===== config.mk =====
export PLATFORM = ihp-sg13g2
export DESIGN_NAME = modmul_product_stage
export DESIGN_NICKNAME = d
export VERILOG_FILES = /design/src/rtl/modmul_product_stage.sv
export SDC_FILE = /design/constraint.sdc
export NUM_CORES = 2
export LEC_CHECK = 0
export ABC_AREA = 1
export BUFFER_PORTS_ARGS = -buffer_cell sg13g2_buf_2
export CAP_MARGIN = 20
export CORE_MARGIN = 20
export CORE_UTILIZATION = 58
export DETAILED_ROUTE_END_ITERATION = 8
export PLACE_DENSITY = 0.84
export SYNTH_ARGS = -nofsm -noshare
export SYNTH_HDL_FRONTEND = slang
export SYNTH_SLANG_ARGS = --single-unit

===== constraint.sdc =====
create_clock -name clk_i -period 3.8 [get_ports clk_i]
set_input_delay 0.38 -clock clk_i [delete_from_list [all_inputs] [get_ports clk_i]]
set_output_delay 0.38 -clock clk_i [all_outputs]
set_load 0.005 [all_outputs]

===== src/rtl/modmul_product_stage.sv =====
// modmul_product_stage: 3-stage pipelined a*b front-end feeding barrett_pipelined
module modmul_product_stage #(
  parameter int WIDTH = 32,
  parameter int LIMB  = 16,
  parameter int CNT_W = 16
) (
  input  logic               clk_i,
  input  logic               rst_ni,
  input  logic               start_i,
  input  logic               clear_i,
  input  logic [WIDTH-1:0]   a_i,
  input  logic [WIDTH-1:0]   b_i,
  input  logic [2*WIDTH-1:0] m_i,
  input  logic [2*WIDTH-1:0] mu_i,
  output logic [2*WIDTH-1:0] x_o,
  output logic [2*WIDTH-1:0] m_o,
  output logic [2*WIDTH-1:0] mu_o,
  output logic               start_o,
  output logic               range_err_o,
  output logic               busy_o,
  output logic [CNT_W-1:0]   issued_o
);
  localparam int PW = 2*WIDTH;
  localparam int LW = 2*LIMB;
  logic [WIDTH-1:0] a1, b1;
  logic [PW-1:0]    m1, mu1, m2, mu2;
  logic             v1, v2, err1, err2, err_in;
  logic [LW-1:0]    ll, lh, hl, hh;
  logic [LW:0]      mid;
  logic [PW-1:0]    x_next;
  assign err_in = (m_i == '0) || (PW'(a_i) >= m_i) || (PW'(b_i) >= m_i);
  // middle cross sum keeps its carry bit before being shifted into place
  assign mid    = (LW+1)'(lh) + (LW+1)'(hl);
  assign x_next = PW'({hh, ll}) + (PW'(mid) << LIMB);
  assign busy_o = v1 | v2 | start_o;
  always_ff @(posedge clk_i or negedge rst_ni) begin
    if (!rst_ni) begin
      {v1, v2, start_o, err1, err2, range_err_o} <= '0;
      {a1, b1, m1, mu1, m2, mu2}                 <= '0;
      {ll, lh, hl, hh}                           <= '0;
      {x_o, m_o, mu_o}                           <= '0;
      issued_o                                   <= '0;
    end else begin
      v1       <= start_i;
      v2       <= clear_i ? 1'b0 : v1;
      start_o  <= clear_i ? 1'b0 : v2;
      issued_o <= issued_o + CNT_W'(start_o);
      if (start_i) begin
        a1   <= a_i;
        b1   <= b_i;
        m1   <= m_i;
        mu1  <= mu_i;
        err1 <= err_in;
      end
      if (v1) begin
        ll   <= LW'(a1[LIMB-1:0])     * LW'(b1[LIMB-1:0]);
        lh   <= LW'(a1[LIMB-1:0])     * LW'(b1[WIDTH-1:LIMB]);
        hl   <= LW'(a1[WIDTH-1:LIMB]) * LW'(b1[LIMB-1:0]);
        hh   <= LW'(a1[WIDTH-1:LIMB]) * LW'(b1[WIDTH-1:LIMB]);
        m2   <= m1;
        mu2  <= mu1;
        err2 <= err1;
      end
      if (v2 && !clear_i) begin
        x_o         <= x_next;
        m_o         <= m2;
        mu_o        <= mu2;
        range_err_o <= err2;
      end
    end
  end
endmodule


# Word-level counts from Yosys, hierarchy flattened
# Index checks and enable logic that the tools add are counted.
# word_totals
regBits	662
in_bits	196
word_cells	38
# op_classes
addsub	3
multipliers	4
magnitude_cmp	2
mux	2
n_bitwise	2
n_reduce_logical	5
# ops
op	n
$ge 32x64->1	2
$mul 16x16->32	4
$add 64x49->64	1
$logic_not 64->1	1
$add 32x32->33	1
$add 16x1->16	1
$logic_or 1x1->1	2
$mux 1	2
$or 1x1->1	2
$logic_and 1x1->1	1
$logic_not 1->1	1

# Depth between registers and ports, before layout
# depth
word_depth	3
depth_mapped	57
depth_no_buf	54

# Worst setup path before layout
# OpenSTA, ideal clock, no wires.
# synth_timing
kind	register to register
startpoint	reg lh[1]
endpoint	reg x_o[62]
arrival_ps	3693
required_time_ps	3683
setup_slack_ps	-10
path_stages_with_launch	53
synth_period_minus_slack_ps	3810
path_cell_list	dfrbpq_1 -> xor2_1 -> nand2_2 -> o21ai_1 -> nand2_2 -> nand2_2 -> a21oi_1 -> nand2b_1 -> nand2_1 -> xor2_1 -> xnor2_1 -> nand2_1 -> a21oi_2 -> nand2_2 -> nand2_2 -> nand2_1 -> nand2b_1 -> nand3_1 -> [17 not listed] -> nand2_2 -> nand2_1 -> nand2_2 -> nand2_1 -> nand2_2 -> nand2_1 -> nand2_2 -> nand3_1 -> nand2_1 -> buf_4 -> nand3_1 -> buf_4 -> nor2_2 -> buf_8 -> nand2_2 -> nand2_1 -> nand3_1 -> nand2_2
# synth_via
elab_chain_cells	2
# synth_rtl
item	line_no	text
start, declared	28	logic [LW-1:0] ll, lh, hl, hh;
start signal, assigned	57	lh <= LW'(a1[LIMB-1:0]) * LW'(b1[WIDTH-1:LIMB]);
$add 32x32->33	33	assign mid = (LW+1)'(lh) + (LW+1)'(hl);
$add 64x49->64	34	assign x_next = PW'({hh, ll}) + (PW'(mid) << LIMB);
end signal, assigned	65	x_o <= x_next;
end, declared	15	output logic [2*WIDTH-1:0] x_o,
# Every way passes these cells.
# A chain may end at the register's enable or synchronous reset.

# Worst setup path after layout
# layout_timing
startpoint	reg b1[21]
endpoint	reg hh[15]
# layout_via
elab_chain_cells	1
# layout_rtl
item	line_no	text
start, declared	25	logic [WIDTH-1:0] a1, b1;
start signal, assigned	50	b1 <= b_i;
$mul 16x16->32	59	hh <= LW'(a1[WIDTH-1:LIMB]) * LW'(b1[WIDTH-1:LIMB]);
end signal, assigned	59	
end, declared	28	
# Every way passes these cells.

==> results_dict.tcl <==
set metrics [dict create \
    run_status "finished, violations left" \
    failed_checks "fanout limit, setup timing" \
    drv_fanout 1 \
    track_usage_pct 19.4 \
    viasPerCell 6.68 \
    crit_type "flip-flop to flip-flop" \
    synth_area_leaders "dfrbpq_1 27%, nand2_1 11%, xor2_1 11%" \
    setup_viol 98 \
    place_inst 13000 \
    routed-wl-metal4_mm 97.5 \
    clock_sinks 662 \
    dieArea_mm2 0.247 \
    clockRootBuffer "buf_16" \
    multi_input_area_mm2 0.0772 \
    r2r_cells 41 \
    ys_top_cells_by_count "1,915 x nand2_1, 1,082 x inv_1, 992 x nor2_1" \
    start_util_pct 58.5 \
    grt_start_max_net_pins 17 \
    postRouteAntennaNets 0 \
    fin_setup_tns_ps -84120 \
    grt_pass1_vias 79300 \
    crit_top_cell "buf_1" \
    nNetsFinal 13800 \
    regArea_mm2 0.0325 \
    final_area_mm2 0.155 \
    die_x_um 497 \
    yosysMostFrequentCell "nand2_1" \
    ys_ff_latch 662 \
    drt-total-wl_mm 428 \
    cp-startpoint "b1[21]" \
    rsz0062_at_grt "yes" \
    start_kind "flip-flop" \
    clock_latency_ps 380 \
    finalCriticalPeriod_ps 5460 \
    synth.net_count 10100 \
    first_iter_violations 11300 \
    htreeDepth 4 \
    drv_cap 0 \
    firstDrtPassIters 6 \
    syn_area_mm2 0.121 \
    yosysWarnings 1 \
    hold_path_depth 2 \
    slowest_delay_ps 250 \
    cts_tree "built" \
    io_buffers 406 \
    crit_required_ps 4010 \
    crit_buf_inv 21 \
    die_h_um 497 \
    slowest_stage "xnor2_1" \
    synth_area_per_cell_um2 12.2 \
    area_growth_pct 27.5 \
    ys.flop_type "dfrbpq_1" \
    reg2reg_slack_ps -1660 \
    n_fill_cell 7798 \
    dr_wl_metal3_mm 154 \
    metal2Wirelength_mm 171 \
    wl_per_cell_um 31.4 \
    dr_total_vias 91100 \
    finClkSkew_ps 33.8 \
    n_antenna_cell 0 \
    path_max_fanout 3 \
    critPathTopFamily "XOR/XNOR gates" \
    arrival_ps 5680 \
    clk_pin_slew_worst_paths_ps 30 \
    rows 120 \
    final_cells 13600 \
    cp-end-kind "flip-flop" \
    gr-total-overflow 0 \
    ys_types 36 \
    cts_made_buffers 100 \
    cts_buffer_depth 3 \
    antenna_found_initial 0 \
    dp_hpwl_mm 260 \
    worst_pin_slew_ps 803 \
    maxSlewHeadroom_pct 68.0 \
    core_mm2 0.207 \
    holdPathEnd "v2" \
    yosysSeqAreaShare_pct 26.8 \
    r2r-start "b1[21]" \
    synth_top_area_share_pct 26.8 \
    hold_viol 0 \
    setup_ws_ps -1660 \
    drive_gt1_share_pct 11.0 \
    num_io_pins 407 \
    period_share_pct 144 \
    post_dp_cell_area_mm2 0.143 \
    taps 0 \
    hp-start "clear_i" \
    drc_errors 0 \
    grt_pass1_wl_mm 577 \
    place_congestion 0.577 \
    maxSlewViolCount 0 \
    yosys.area.top_type "dfrbpq_1" \
    fmax_ghz 0.183 \
    hp-class "primary input to flip-flop" \
    postSynthCellCount 9931 \
    reg2reg_to "hh[15]" \
]
layer usage:
metal	track usage (%)	vias up	part of all wire, %
Metal1	-	38600	-
Metal2	46.4	40200	40
Metal3	26.4	11300	36
Metal4	7.28	927	23
Metal5	0.251	-	1.3
worst reg2reg max path, delay by kind of cell, from the launching register on:
family	cells	stage delay, ps
XOR/XNOR	10	2180
buffers and inverters	21	1850
AND/OR/NAND/NOR	8	770
AO/OA/AOI/OAI	2	270
flip-flops	1	240
flip-flops by register name, summed over array words and instances (netlist names), 16 cells and up:
signal / count
mu_o: 64
mu2: 64
m1: 64
m2: 64
hh: 32
b1: 32
lh: 32
x_o: 64
issued_o: 16
mu1: 64
m_o: 64
a1: 32
hl: 32
ll: 32
stage by stage:
stage	hold WS (ps)	utilization [%]	worst slack (ps)
2_1_floorplan	266	-	2.46
3_3_place_gp	268	69.1	-400
3_5_place_dp	277	69.1	-576
4_1_cts	81.3	74.0	-432
5_1_grt	-0.193	74.5	-1670
6_report	147	74.5	-1660
cell families (layout without fill, tap and decap cells):
family	after synthesis	after routing	synth area share (%)
DFF	662	662	26.8
xor gates and xnor gates	1762	1762	21.1
buffers and inverters	1627	5328	10.5
AOI/OAI and AO/OA	1479	1479	11.6
and+or+nand+nor	4291	4291	28.4
muxes	110	110	1.65
layout make-up:
cell class              count  area share (%)
clock buffers             113            3.32
clock inverters             1         0.00470
inverters                1105            3.94
multi-input cells        7642            49.9
flip-flops and latches    662            21.0
repair buffers           4109            21.8
worst max path at each step:
stage                     cells after the start  endpoint
after CTS                                    38    hl[27]
after global routing                         41    hh[15]
after detailed placement                     45   x_o[63]
final                                        41    hh[15]
after global placement                       44   x_o[62]
after floorplan                              52   x_o[62]
cell usage in the layout, fill, tap and decap left out, types with 27 or more instances in the layout:
master       n
buf_1     3329
nand2_1   1761
inv_1     1071
nor2_1     963
xor2_1     914
xnor2_1    848
a21oi_1    836
dfrbpq_1   642
buf_2      599
nand2_2    381
o21ai_1    346
nand3_1    286
nand2b_1   269
nor2b_1    243
and2_1     165
buf_8      136
a21o_1     123
buf_16     120
mux2_1     110
a22oi_1     99
a21oi_2     72
nor2_2      46
or2_1       41
buf_4       38
inv_2       34
nand2b_2    30
nor3_1      27
what timing repair did:
action,4_1_cts,5_1_grt
gates cloned,0,0
hold buffers,0,0
pin swaps,182,343
gates resized for setup,133,353
setup buffers,619,326
endpoints found under the setup margin,65,104
Power is left out: the tool's default activity adds up to more than one toggle a clock period on the data nets, which glitch-free logic cannot reach.
